<file path="src/rtl/riv_counter_pkg.sv">
// rtl/riv_counter_pkg.sv - shared state encoding and parameter limits for the timer
package riv_counter_pkg;

  typedef enum logic [1:0] {
    ST_IDLE = 2'd0,
    ST_RUN  = 2'd1,
    ST_DONE = 2'd2
  } state_e;

  localparam int WIDTH_MIN = 2;
  localparam int WIDTH_MAX = 32;
  localparam int PRE_W_MIN = 1;
  localparam int PRE_W_MAX = 8;

endpackage

</file>
<file path="src/rtl/riv_prescaler.sv">
// rtl/riv_prescaler.sv - enable-qualified divider; tick fires when the count reaches ratio
module riv_prescaler #(
  parameter int PRE_W = 4
) (
  input  logic             clk,
  input  logic             rst,
  input  logic             clear,
  input  logic             enable,
  input  logic [PRE_W-1:0] ratio,
  output logic             tick
);

  logic [PRE_W-1:0] cnt_q, cnt_d;

  always_comb begin
    tick  = enable && (cnt_q == ratio);
    cnt_d = cnt_q;
    if (clear || tick) begin
      cnt_d = '0;
    end else if (enable) begin
      cnt_d = cnt_q + 1'b1;
    end
  end

  always_ff @(posedge clk or posedge rst) begin
    if (rst) begin
      cnt_q <= '0;
    end else begin
      cnt_q <= cnt_d;
    end
  end

endmodule

</file>
<file path="src/rtl/riv_timer.sv">
// rtl/riv_timer.sv - one-shot / auto-reload down-counter with prescaler and expiry count
module riv_timer
  import riv_counter_pkg::*;
#(
  parameter int WIDTH = 16,
  parameter int PRE_W = 4,
  parameter int EXP_W = 8
) (
  input  logic             clk,
  input  logic             rst,
  input  logic [WIDTH-1:0] value,
  input  logic [PRE_W-1:0] prescale,
  input  logic             periodic,
  input  logic             load,
  input  logic             abort,
  input  logic             enable,
  output logic [WIDTH-1:0] count,
  output logic             busy,
  output logic             done,
  output logic             expire,
  output logic [EXP_W-1:0] exp_cnt
);

  state_e           state_q, state_d;
  logic [WIDTH-1:0] count_q, count_d;
  logic [WIDTH-1:0] reload_q, reload_d;
  logic [PRE_W-1:0] pre_q, pre_d;
  logic             mode_q, mode_d;
  logic             expire_q, expire_d;
  logic [EXP_W-1:0] exp_cnt_q, exp_cnt_d;
  logic             tick;

  // A tick in the same cycle as load/abort is discarded by the priority below.
  riv_prescaler #(.PRE_W(PRE_W)) u_prescaler (
    .clk    (clk),
    .rst    (rst),
    .clear  (abort | load),
    .enable ((state_q == ST_RUN) && enable),
    .ratio  (pre_q),
    .tick   (tick)
  );

  always_ff @(posedge clk or posedge rst) begin
    if (rst) begin
      state_q   <= ST_IDLE;
      count_q   <= '0;
      reload_q  <= '0;
      pre_q     <= '0;
      mode_q    <= 1'b0;
      expire_q  <= 1'b0;
      exp_cnt_q <= '0;
    end else begin
      state_q   <= state_d;
      count_q   <= count_d;
      reload_q  <= reload_d;
      pre_q     <= pre_d;
      mode_q    <= mode_d;
      expire_q  <= expire_d;
      exp_cnt_q <= exp_cnt_d;
    end
  end

  always_comb begin
    state_d   = state_q;
    count_d   = count_q;
    reload_d  = reload_q;
    pre_d     = pre_q;
    mode_d    = mode_q;
    expire_d  = 1'b0;
    exp_cnt_d = exp_cnt_q;
    if (abort) begin
      state_d   = ST_IDLE;
      count_d   = '0;
      exp_cnt_d = '0;
    end else if (load) begin
      reload_d  = value;
      pre_d     = prescale;
      mode_d    = periodic;
      exp_cnt_d = '0;
      count_d   = value;
      state_d   = (value == '0) ? ST_DONE : ST_RUN;
    end else if (tick) begin
      if (count_q > WIDTH'(1)) begin
        count_d = count_q - 1'b1;
      end else begin
        expire_d = 1'b1;
        if (exp_cnt_q != '1) begin
          exp_cnt_d = exp_cnt_q + 1'b1;
        end
        if (mode_q) begin
          count_d = reload_q;
        end else begin
          count_d = '0;
          state_d = ST_DONE;
        end
      end
    end
  end

  always_comb begin
    busy    = (state_q == ST_RUN);
    done    = (state_q == ST_DONE);
    count   = count_q;
    expire  = expire_q;
    exp_cnt = exp_cnt_q;
  end

endmodule

</file>
<file path="config.mk">
export PLATFORM = ihp-sg13g2
export DESIGN_NAME = riv_timer
export DESIGN_NICKNAME = d
export VERILOG_FILES = /design/src/rtl/riv_counter_pkg.sv /design/src/rtl/riv_prescaler.sv /design/src/rtl/riv_timer.sv
export SDC_FILE = /design/constraint.sdc
export NUM_CORES = 1
export LEC_CHECK = 0
export BUFFER_PORTS_ARGS = -buffer_cell sg13g2_buf_1
export CORE_UTILIZATION = 36
export DETAILED_ROUTE_END_ITERATION = 10
export GPL_ROUTABILITY_DRIVEN = 0
export MAX_ROUTING_LAYER = Metal4
export PLACE_DENSITY = 0.67
export SETUP_SLACK_MARGIN = 0.3
export SYNTH_ARGS = -nofsm -noshare
export SYNTH_HDL_FRONTEND = slang
export SYNTH_SLANG_ARGS = --single-unit
</file>
<file path="constraint.sdc">
create_clock -name clk -period 1.5 [get_ports clk]
set_input_delay 0.15 -clock clk [delete_from_list [all_inputs] [get_ports clk]]
set_output_delay 0.15 -clock clk [all_outputs]
set_load 0.02 [all_outputs]
</file>
After elaboration in Yosys (flattened, before gate mapping):

Cells that the tools add are included.

* bits in registers: 52
* output and inout port bits: 27
* word-level logic and storage cells: 52
* input bits: 26

* muxes and demuxes: 22
* add/sub/neg operators: 3
* magnitude comparators: 1
* equal/unequal tests: 6
* bitwise logic cells: 2
* reduce and logical (&&, ||, !) cells: 10

Operators by type and width (number)
* $mux W16: 5
* $mux W8: 5
* $gt A16 B1 Y1 const B: 1
* $logic_not A16 Y1: 1
* $sub A16 B1 Y16 const B: 1
* $mux W2: 6
* $add A8 B1 Y8 const B: 1
* $mux W4: 2
* $ne A8 B8 Y1 const B: 1
* $ne A3 B3 Y1 const B: 2
* $reduce_and A3 Y1: 2
* $reduce_bool A3 Y1: 2
* $add A4 B1 Y4 const B: 1
* $eq A4 B4 Y1: 1
* $mux W1: 4
* $eq A2 B1 Y1 const B: 1
* $eq A2 B2 Y1 const B: 1
* $logic_and A1 B1 Y1: 2
* $reduce_and A2 Y1: 1
* $reduce_bool A2 Y1: 1
* $logic_or A1 B1 Y1: 1
* $not A1 Y1: 1
* $or A1 B1 Y1: 1

Logic depth before layout (Yosys ltp):

Gate-level depths: netlist of the first run.

* depth after elaboration: 6
* mapped depth: 8
* depth with buffers taken out: 6

Modules after synthesis:

Synthesis of the first run repeated with hierarchy kept, for this count alone.

* cell total of the unflattened synthesis: 319
* area, all modules: 5325.0 µm²

Modules (own cells, without submodules)
* riv_timer: times used 1, cells an instance 293, area each 4896.8 µm², sequential area each 2351.5 µm²
* riv_prescaler: times used 1, cells an instance 26, area each 428.2 µm², sequential area each 196.0 µm²

Least setup slack after synthesis of the first run:

No wires, ideal clock.

* kind: reg2reg
* start: register count_q[6] (netlist: count[6])
* end: register exp_cnt_q[2] (netlist: exp_cnt[2])
* data arrival time: 1270 ps
* setup slack: 107 ps
* stages on the path, launching flop included: 8
* library setup time: 124 ps
* buffers on the path: 1
* period minus slack after synthesis: 1393 ps
* cells stage by stage: dfrbpq_1 nor4_2 and4_1 buf_8 nand4_1 nor3_1 xnor2_1 nor2_1

* word-level cells in the longest chain between the ends: 3

RTL lines
* start: declaration: RTL line riv_timer.sv:25 `logic [WIDTH-1:0] count_q, count_d;`
* start signal: assignment: RTL line riv_timer.sv:54 `count_q <= count_d;`
* $gt A16 B1 Y1: RTL line riv_timer.sv:83 `if (count_q > WIDTH'(1)) begin`
* $ne A3 B3 Y1 (no source line)
* $reduce_and A3 Y1 (no source line)
* end signal: assignment: RTL line riv_timer.sv:59 `exp_cnt_q <= exp_cnt_d;`
* end: declaration: RTL line riv_timer.sv:30 `logic [EXP_W-1:0] exp_cnt_q, exp_cnt_d;`

Every way passes these cells.
A chain may end at the register's enable or synchronous reset.

Final worst setup path of the first run:

* start: register count_q[6] (netlist: count[6])
* end: register count_q[8] (netlist: count[8])

* word-level cells in the longest chain between the ends: 5
* elaborated cells between the ends (all ways): 6
* those cells by class: 1 x add/sub; 1 x order compare; 4 x mux

RTL lines
* $sub A16 B1 Y16 / $gt A16 B1 Y1 (equally long branches): RTL line riv_timer.sv:84, riv_timer.sv:83
* $mux W16 (*): RTL line riv_timer.sv:83
* $mux W16 (*): RTL line riv_timer.sv:82 `end else if (tick) begin`
* $mux W16 (*): RTL line riv_timer.sv:75 `end else if (load) begin`
* $mux W16 (*): RTL line riv_timer.sv:71 `if (abort) begin`

Every way passes the cells marked *; elsewhere a longest branch is shown, timed or not. The select of a mux whose other input is x is not followed.

==> results of run 1 <==
## power by group through the flow
stage / sequential [mW] / combinational [mW] / clock, mW
floorplan: 2.10 / 0.230 / 0
global placement: 2.10 / 0.359 / 0
detailed placement: 2.10 / 0.362 / 0
CTS: 2.07 / 0.401 / 0.572
global route: 2.09 / 0.462 / 0.624
finish: 2.08 / 0.418 / 0.558
## worst paths after layout
| kind | start | endpoint | cells after the start |
|---|---|---|---|
| max in group asynchronous | rst | reload_q[3] | 4 |
| max | count[6] | count[8] | 10 |
| min reg2reg | reload_q[14] | reload_q[14] | 2 |
| max reg2reg | count[6] | count[8] | 10 |
| min in group asynchronous | rst | exp_cnt[3] | 2 |
| min | prescale[2] | pre_q[2] | 2 |
## worst reg2reg max path, stage by stage, from the launching register on
cell      delay [ps]
dfrbpq_2         200
nor4_2           180
buf_2            140
nand4_1          110
buf_2            120
buf_4             80
buf_1             80
a21oi_2           60
a21oi_1           50
a22oi_1          100
o21ai_1           70
## layout by cell type, fill, tap and decap left out, drive strengths merged
cell type / Yosys / routed
buf: 17 / 135
nand2: 19 / 19
nor2: 22 / 22
a22oi: 10 / 10
or3: 3 / 3
nand3b: 2 / 2
a21oi: 27 / 27
dfrbpq: 52 / 52
nand3: 13 / 13
nand2b: 3 / 3
and2: 6 / 6
nor3: 10 / 10
or4: 2 / 2
and3: 1 / 1
mux2: 19 / 19
inv: 13 / 17
and4: 5 / 5
or2: 4 / 4
nor4: 10 / 10
nor2b: 8 / 8
nand4: 5 / 5
a221oi: 6 / 6
xor2: 9 / 9
xnor2: 6 / 6
o21ai: 25 / 25
## metal layers
metal / wire [um] / share of wire (%) / vias to the layer above
Metal5: 0 / 0 / -
Metal4: 508 / 4.5 / 0
Metal3: 5060 / 44 / 89
Metal2: 5820 / 51 / 1223
Metal1: - / - / 1341
## per-stage QoR
stage	util [%]	power, mW	setup WS, ps	instances	instance area [um2]
finish	44.7	3.05	197	419	6180
CTS	43.7	3.05	236	409	6050
global route	44.7	3.17	114	419	6180
floorplan	-	2.33	151	297	5110
detailed placement	40.8	2.47	137	372	5640
global placement	40.8	2.46	154	372	5640
## layout make-up
cell class | count | area share [%]
flip-flops and latches | 52 | 41.7
multi-input cells | 215 | 38.6
repair buffers | 124 | 15.9
clock buffers | 11 | 2.35
inverters | 13 | 1.17
clock inverters | 4 | 0.352
## repair_timing
action	CTS	global route
setup endpoints to repair	27	28
hold buffers	0	0
gates resized for setup	21	12
pin swaps	13	8
setup buffers	22	10
## cell families after synthesis
family | synth area share (%)
simple gates | 21.3
xor+xnor | 4.30
buf+inv | 4.15
compound gates | 13.2
mux | 6.80
flops | 50.3
## flip-flops by register name, summed over array words and instances, names as in the netlist
signal / cells
u_prescaler.cnt_q: 4
count: 16
expire: 1
state_q: 2
exp_cnt: 8
mode_q: 1
reload_q: 16
pre_q: 4
==> impl_metrics.toml, run 1 <==
[die]
die_h_um = 154
io_pins = 53
rows = 31
fp.dieW_um = 154
num_tap_cells = 0
die-area_mm2 = 0.0236
initial_core_util_pct = 36.6
core_area_mm2 = 0.0138

[sta]
fmax_ghz = 0.767
drv_fanout = 0
slew_headroom_pct = 84.8
tightest_slew_ps = 381
period_needed_ps = 1300
final.setup.tns_ps = 0
clock-skew-final_ps = 2.74
hold_slack_ps = 97.2
rsz0062_at_grt = "yes"
maxSlewViolCount = 0
hold_viol = 0
min_period_over_period_pct = 86.9
finalSetupViolCount = 0

[clocking]
cts_buffers = 9
cts_tree = "done"
cts_buffer_depth = 2
clock_latency_ps = 240
root_buffer = "buf_4"
cts_sinks = 52
htreeDepth = 3
clkTransAtPathRegs_ps = 50

[power_and_ir_drop]
clkPwrFrac_pct = 18.3
combPwrFrac_pct = 13.7
p_leak_nw = 502
p_int_mw = 2.44
swShare_pct = 20.0
power_density_mw_per_mm2 = 494
seqPwrFrac_pct = 68.0
switchingPower_uw = 611
ir_drop_mv = 6.10

[global_route]
grt-busiest-layer = "Metal2"
grt_max_degree = 9
track_usage_pct = 9.37
overflow = 0
grt_use_metal2_pct = 17.2
grt_first_pass_wirelength_um = 17900
gr-usage-metal4_pct = 0
use_metal3_pct = 10.5
antenna_found_initial = 0
grt_pass1_vias = 2691

[cells_and_area]
drive_above_1_share_pct = 14.6
fillers = 851
syn_to_final_growth_pct = 22.0
multi_input_area_mm2 = 0.00239
regArea_mm2 = 0.00258
fin_nets = 441
antenna_cells = 0

[synth]
synth_top_cell_area_share_pct = 50.3
avgSynthCellArea_um2 = 17.1
synth_cell_type_count = 27
synth_flop_cell = "dfrbpq_1"
syn_inst = 297
synth-seq-cells = 52
yosysSeqAreaShare_pct = 50.3
synth_top_cell_by_area = "dfrbpq_1"
ys_warn_count = 1
synthTopCellsByArea = "dfrbpq_1 50%, mux2_1 6.8%, a21oi_1 4.8%, o21ai_1 4.5%, nor2_1 3.1%"
syn_nets = 323
synth.top_cells.by_count = "52 x dfrbpq_1, 27 x a21oi_1, 25 x o21ai_1, 22 x nor2_1"
synthMostInstantiatedCell = "dfrbpq_1"
netlist_area_mm2 = 0.00507

[worst_setup_path]
cp_common_cell = "buf_2"
crit_path_max_fanout = 5
critPathMaxStageDelay_ps = 200
crit_required_ps = 1630
crit_path_end_kind = "register"
critPathTopFamily = "buffers and inverters"
cp.buffers_inverters = 4
cp_cell_sequence = "nor4_2 > buf_2 > nand4_1 > buf_2 > buf_4 > buf_1 > a21oi_2 > a21oi_1 > a22oi_1 > o21ai_1"
cp-start-kind = "register"
critPathKind = "register to register"
critPathArrivalTime_ps = 1430
reg2reg_slack_ps = 200
slowest_stage = "dfrbpq_2"

[placement]
hpwlAfterDp_um = 8550
io_buffer_count = 52

[drt]
vias_per_cell = 6.33
drt-total-wl_um = 11400
vias = 2653
drc = 0
ant_nets = 0
dr.pass1.iters = 4
wl_per_cell_um = 27.2
drtIter0Drc = 152

[job]
cap_violations = 0

[run_status]
status = "complete, no violations"

[min_path]
min_path_type = "primary input to register"
Note: power is estimated with default switching activity, not from simulation.
==> inputs of run 2 (changes only) <==
==> constraint.sdc (replaced) <==
create_clock -name clk -period 1.5 [get_ports clk]
set_input_delay 0.075 -clock clk [delete_from_list [all_inputs] [get_ports clk]]
set_output_delay 0.075 -clock clk [all_outputs]
set_load 0.02 [all_outputs]
==> impl_metrics.toml, run 2 (synthesis gave the netlist of run 1 again) <==
[clocking]
clkTransAtPathRegs_ps = 50
cts_tree = "done"
cts_buffer_depth = 2
clock_latency_ps = 240
root_buffer = "buf_4"
cts_buffers = 9
cts_sinks = 52
htreeDepth = 3

[drt]
ant_nets = 0
drtIter0Drc = 166
wl_per_cell_um = 28.1
drc = 0
drt-total-wl_um = 12400
dr.pass1.iters = 4
vias_per_cell = 6.36
vias = 2800

[sta]
slew_headroom_pct = 85.6
layout_setup_ws_ps = 101
finalSetupViolCount = 0
drv_fanout = 0
period_needed_ps = 1400
rsz0062_at_grt = "yes"
maxSlewViolCount = 0
min_period_over_period_pct = 93.3
clock-skew-final_ps = 8.83
tightest_slew_ps = 362
hold_viol = 0
final.setup.tns_ps = 0
fmax_ghz = 0.715

[placement]
post-place-ws_ps = 90.3
hpwlAfterDp_um = 8720
dp.cells = 374
io_buffer_count = 52

[worst_setup_path]
slowest_stage = "dfrbpq_2"
crit_path_end_kind = "register"
crit_path_max_fanout = 5
critPathMaxStageDelay_ps = 200
reg2reg_slack_ps = 100
critPathKind = "register to register"
rr_endpoint = "count[8]"
critPathArrivalTime_ps = 1520
cp_cell_sequence = "nor4_2 > buf_2 > nand4_1 > buf_2 > buf_8 > buf_8 > a21oi_2 > a21oi_2 > a22oi_1 > o21ai_1"
worst-r2r-cell-count = 10
r2r-start = "count[6]"
crit_required_ps = 1620
cp-start-kind = "register"

[die]
io_pins = 53
die-area_mm2 = 0.0236
fp.dieW_um = 154
core_area_mm2 = 0.0138
num_tap_cells = 0
die_h_um = 154
rows = 31
initial_core_util_pct = 36.6

[global_route]
antenna_found_initial = 0
grt_max_degree = 9
track_usage_pct = 10.0
grt_pass1_vias = 2814
overflow = 0
grt_first_pass_wirelength_um = 19100

[cells_and_area]
drive_above_1_share_pct = 18.9
mostFrequentLayoutCell = "buf_1"
syn_to_final_growth_pct = 28.6
multi_input_area_mm2 = 0.00246
final_cell_mix = "117 x buf_1, 40 x dfrbpq_1, 25 x o21ai_1"
fillers = 847
antenna_cells = 0
regArea_mm2 = 0.00257
fin_nets = 461
layoutNonFillerInstCount = 440

[power_and_ir_drop]
p_leak_nw = 485
power_density_mw_per_mm2 = 479
total_power_mw = 3.12
ir_drop_mv = 7.71

[min_path]
min_path_type = "primary input to register"
hold_path_startpoint = "prescale[3]"
worstHoldPathCells = 2
holdPathEnd = "pre_q[3]"

[run_status]
status = "complete, no violations"

[job]
cap_violations = 0
-- run 2: cell types whose count changed in the layout (fill, tap and decap cells not counted), moves of 4 or more --
cell	change
dfrbpq_2	-4
buf_8	+7
a21oi_2	+7
buf_2	+8
a21oi_1	-7
buf_1	+8
dfrbpq_1	+4
-- run 2: power breakdown --
group	switching [mW]	internal, mW	total, mW
logic	0.262	0.219	0.481
clock network	0.315	0.252	0.567
registers	0.0642	2.01	2.07
total	0.641	2.48	3.12
-- run 2: how the worst max path moves through the flow --
| stage | slack [ps] | from | endpoint | cells after the start |
|---|---|---|---|---|
| floorplan | 150 | count[5] | exp_cnt[5] | 7 |
| global placement | 160 | count[4] | count[12] | 8 |
| detailed placement | 90 | count[2] | exp_cnt[2] | 7 |
| CTS | 220 | count[3] | exp_cnt[1] | 8 |
| global route | 20 | count[6] | count[10] | 8 |
| finish | 100 | count[6] | count[8] | 10 |
-- run 2: stage by stage --
stage / hold WS [ps] / area [um2] / util, %
after CTS: 1.60 / 6290 / 45.4
after global placement: 266 / 5660 / 40.9
final: 26.0 / 6520 / 47.1
after detailed placement: 265 / 5660 / 40.9
after floorplan: 183 / 5110 / -
after global routing: 6.13 / 6520 / 47.1
-- run 2: routing by layer --
metal | global-route usage [%] | vias up | share of wire [%] | wire length [um]
Metal1 | - | 1386 | - | -
Metal2 | 19.2 | 1294 | 51 | 6290
Metal3 | 10.6 | 120 | 44 | 5380
Metal4 | 0.0583 | 0 | 5.6 | 692
Metal5 | - | - | 0 | 0
-- run 2: critical path, delay by kind of cell (launching register included) --
kind,cells,cell delay (ps)
AOI/OAI and AO/OA,4,270
DFF,1,200
buffers and inverters,4,460
and+or+nand+nor,2,350
-- run 2: area by class of cell --
type,instances,share of cell area (%)
clock buffer,12,2.34
clock inverter,4,0.334
sequential,52,39.4
multi-input combinational,215,37.8
timing repair buffer,144,19.1
inverter,13,1.09
-- run 2: timing repair --
item | CTS | global route
gates resized for setup | 37 | 23
pin swaps | 30 | 34
endpoints found under the hold margin | 0 | 1
setup buffers | 38 | 11
hold buffers | 0 | 1
endpoints found under the setup margin | 28 | 29
==> inputs of run 3 (changes only) <==
--- a/config.mk
+++ b/config.mk
@@ -5,12 +5,13 @@
 export SDC_FILE = /design/constraint.sdc
 export NUM_CORES = 1
 export LEC_CHECK = 0
+export ABC_AREA = 1
 export BUFFER_PORTS_ARGS = -buffer_cell sg13g2_buf_1
 export CORE_UTILIZATION = 36
 export DETAILED_ROUTE_END_ITERATION = 10
 export GPL_ROUTABILITY_DRIVEN = 0
 export MAX_ROUTING_LAYER = Metal4
-export PLACE_DENSITY = 0.67
+export PLACE_DENSITY = 0.66
 export SETUP_SLACK_MARGIN = 0.3
 export SYNTH_ARGS = -nofsm -noshare
 export SYNTH_HDL_FRONTEND = slang
==> impl_metrics.toml, run 3 <==
[clocking]
cts_buffers = 9
cts_sinks = 52
cts_buffer_depth = 2
cts_tree = "done"
clkTransAtPathRegs_ps = 50
htreeDepth = 3
root_buffer = "buf_4"
clock_latency_ps = 230

[synth]
ys_warn_count = 1
synthXorXnorAreaFrac_pct = 1.36
avgSynthCellArea_um2 = 14.6
yosysSeqAreaShare_pct = 47.8
synth_compound_area_share_pct = 8.47
synthTopCellsByArea = "dfrbpq_1 48%, nand2_1 12%, mux2_1 5.1%, nor2_1 4.0%, nand2_2 3.5%"
synth_top_cell_area_share_pct = 47.8
synth.area.mux_share_pct = 5.11
syn_nets = 391
synth_cell_type_count = 31
syn_inst = 365
synth_top_cell_by_area = "dfrbpq_1"
synthMostInstantiatedCell = "nand2_1"
synth.top_cells.by_count = "86 x nand2_1, 52 x dfrbpq_1, 33 x inv_1, 29 x nor2_1, 20 x nand3_1"
netlist_area_mm2 = 0.00533
synth_comb_area_leader = "simple AND/OR/NAND/NOR gates"
synth_flop_cell = "dfrbpq_1"
synthSimpleGateAreaFrac_pct = 30.9
synth-seq-cells = 52

[global_route]
grt_first_pass_wirelength_um = 17000
overflow = 0
track_usage_pct = 8.43
grt_pass1_vias = 2786
antenna_found_initial = 0
grt_max_degree = 9

[sta]
drv_fanout = 0
min_period_over_period_pct = 80.9
final.setup.tns_ps = 0
rsz0062_at_grt = "yes"
tightest_slew_ps = 390
fmax_ghz = 0.824
slew_headroom_pct = 84.5
hold_slack_ps = 28.7
finalSetupViolCount = 0
period_needed_ps = 1210
clock-skew-final_ps = 7.49
maxSlewViolCount = 0
hold_viol = 0

[worst_setup_path]
cp-start-kind = "register"
crit_path_max_fanout = 5
critPathKind = "register to register"
critPathMaxStageDelay_ps = 210
slowest_stage = "dfrbpq_2"
cp_common_cell = "buf_2"
cp_cell_sequence = "nor2_2 > nand3_1 > nor2b_2 > nand2_2 > buf_8 > buf_2 > nor3_2 > buf_2 > a21oi_2 > nor2_1"
critPathArrivalTime_ps = 1330
crit_path_end_kind = "register"
crit_required_ps = 1610

[die]
die_h_um = 157
fp.dieW_um = 157
die-area_mm2 = 0.0245
num_tap_cells = 0
initial_core_util_pct = 37.6
io_pins = 53
core_area_mm2 = 0.0142
rows = 31

[min_path]
min_path_type = "primary input to register"

[cells_and_area]
final_cell_mix = "102 x buf_1, 64 x nand2_1, 42 x dfrbpq_1"
fin_area_mm2 = 0.00653
layoutNonFillerInstCount = 487
mostFrequentLayoutCell = "buf_1"
drive_above_1_share_pct = 20.7
fillers = 891
antenna_cells = 0
syn_to_final_growth_pct = 22.5
fin_nets = 511

[drt]
vias = 2739
drt-total-wl_um = 11000
drc = 0
ant_nets = 0
drtIter0Drc = 181
dr_wl_metal3_um = 4870
dr.pass1.iters = 4
wl_per_cell_um = 22.5
metal4WireLength_um = 520
vias_per_cell = 5.62
wirelength_metal2_um = 5570

[placement]
hpwlAfterDp_um = 8320
place_area_mm2 = 0.00587
dp.cells = 440
io_buffer_count = 52

[power_and_ir_drop]
total_power_mw = 3.08
power_density_mw_per_mm2 = 472
ir_drop_mv = 6.58
p_leak_nw = 503

[run_status]
status = "complete, no violations"

[job]
cap_violations = 0
run 3: changes by cell type in the layout (fill, tap and decap cells not counted), moves of 6 or more:
cell / delta
nor3_1: +8
buf_1: -15
nand2_1: +49
inv_1: +19
buf_2: -11
xor2_1: -7
a21oi_2: -7
nand2_2: +35
o21ai_1: -10
a221oi_1: -6
nand3_1: +7
nor2_1: +10
run 3: path summary, 6_finish.rpt:
path,to,slack [ps],cells past startpoint,startpoint
setup / recovery,count[0],290,10,count[9]
hold / removal,pre_q[0],30,2,prescale[0]
setup reg to reg,count[0],290,10,count[9]
hold reg to reg,reload_q[15],300,2,reload_q[15]
max in group asynchronous,reload_q[12],850,4,rst
min in group asynchronous,state_q[0],170,2,rst
run 3: final cells by class:
cell class / count / area, um2 / area share [%]
multi-input combinational: 262 / 2550 / 39.1
clock inverter: 4 / 21.8 / 0.334
clock buffer: 9 / 131 / 2.00
timing repair buffer: 121 / 1020 / 15.6
sequential: 52 / 2570 / 39.3
inverter: 39 / 236 / 3.61
run 3: report_power, final:
part	internal (mW)	switching [mW]
Sequential	2.02	0.0663
Clock	0.230	0.306
Combinational	0.192	0.265
run 3: stage by stage:
| step | worst slack [ps] | utilization [%] |
|---|---|---|
| 6_report | 286 | 46.0 |
| 5_1_grt | 198 | 46.0 |
| 4_1_cts | 301 | 43.8 |
| 3_5_place_dp | 86.5 | 41.4 |
| 3_3_place_gp | 174 | 41.4 |
| 2_1_floorplan | 307 | - |
run 3: what timing repair did:
item | in CTS | in global routing
hold buffers | 1 | 0
pin swaps | 5 | 20
endpoints found under the setup margin | 29 | 29
setup buffers | 12 | 21
resized for setup | 15 | 44
gates cloned | 0 | 0
endpoints found under the hold margin | 1 | 0
run 3: logic make-up after synthesis:
logic type	Yosys count
compound gates	47
xor+xnor	5
buf+inv	51
flops	52
mux	15
simple gates	195
run 3: worst max-delay path, delay by kind of cell, from the launching register on:
kind | cells | cell delay (ps)
and+or+nand+nor | 6 | 540
buffers and inverters | 3 | 290
DFF | 1 | 210
AOI/OAI and AO/OA | 1 | 50
run 3: per-layer routing:
metal | part of all wire (%) | GRT usage (%)
Metal2 | 51 | 14.9
Metal3 | 44 | 9.62
Metal4 | 4.7 | 0.446
Metal5 | 0 | -
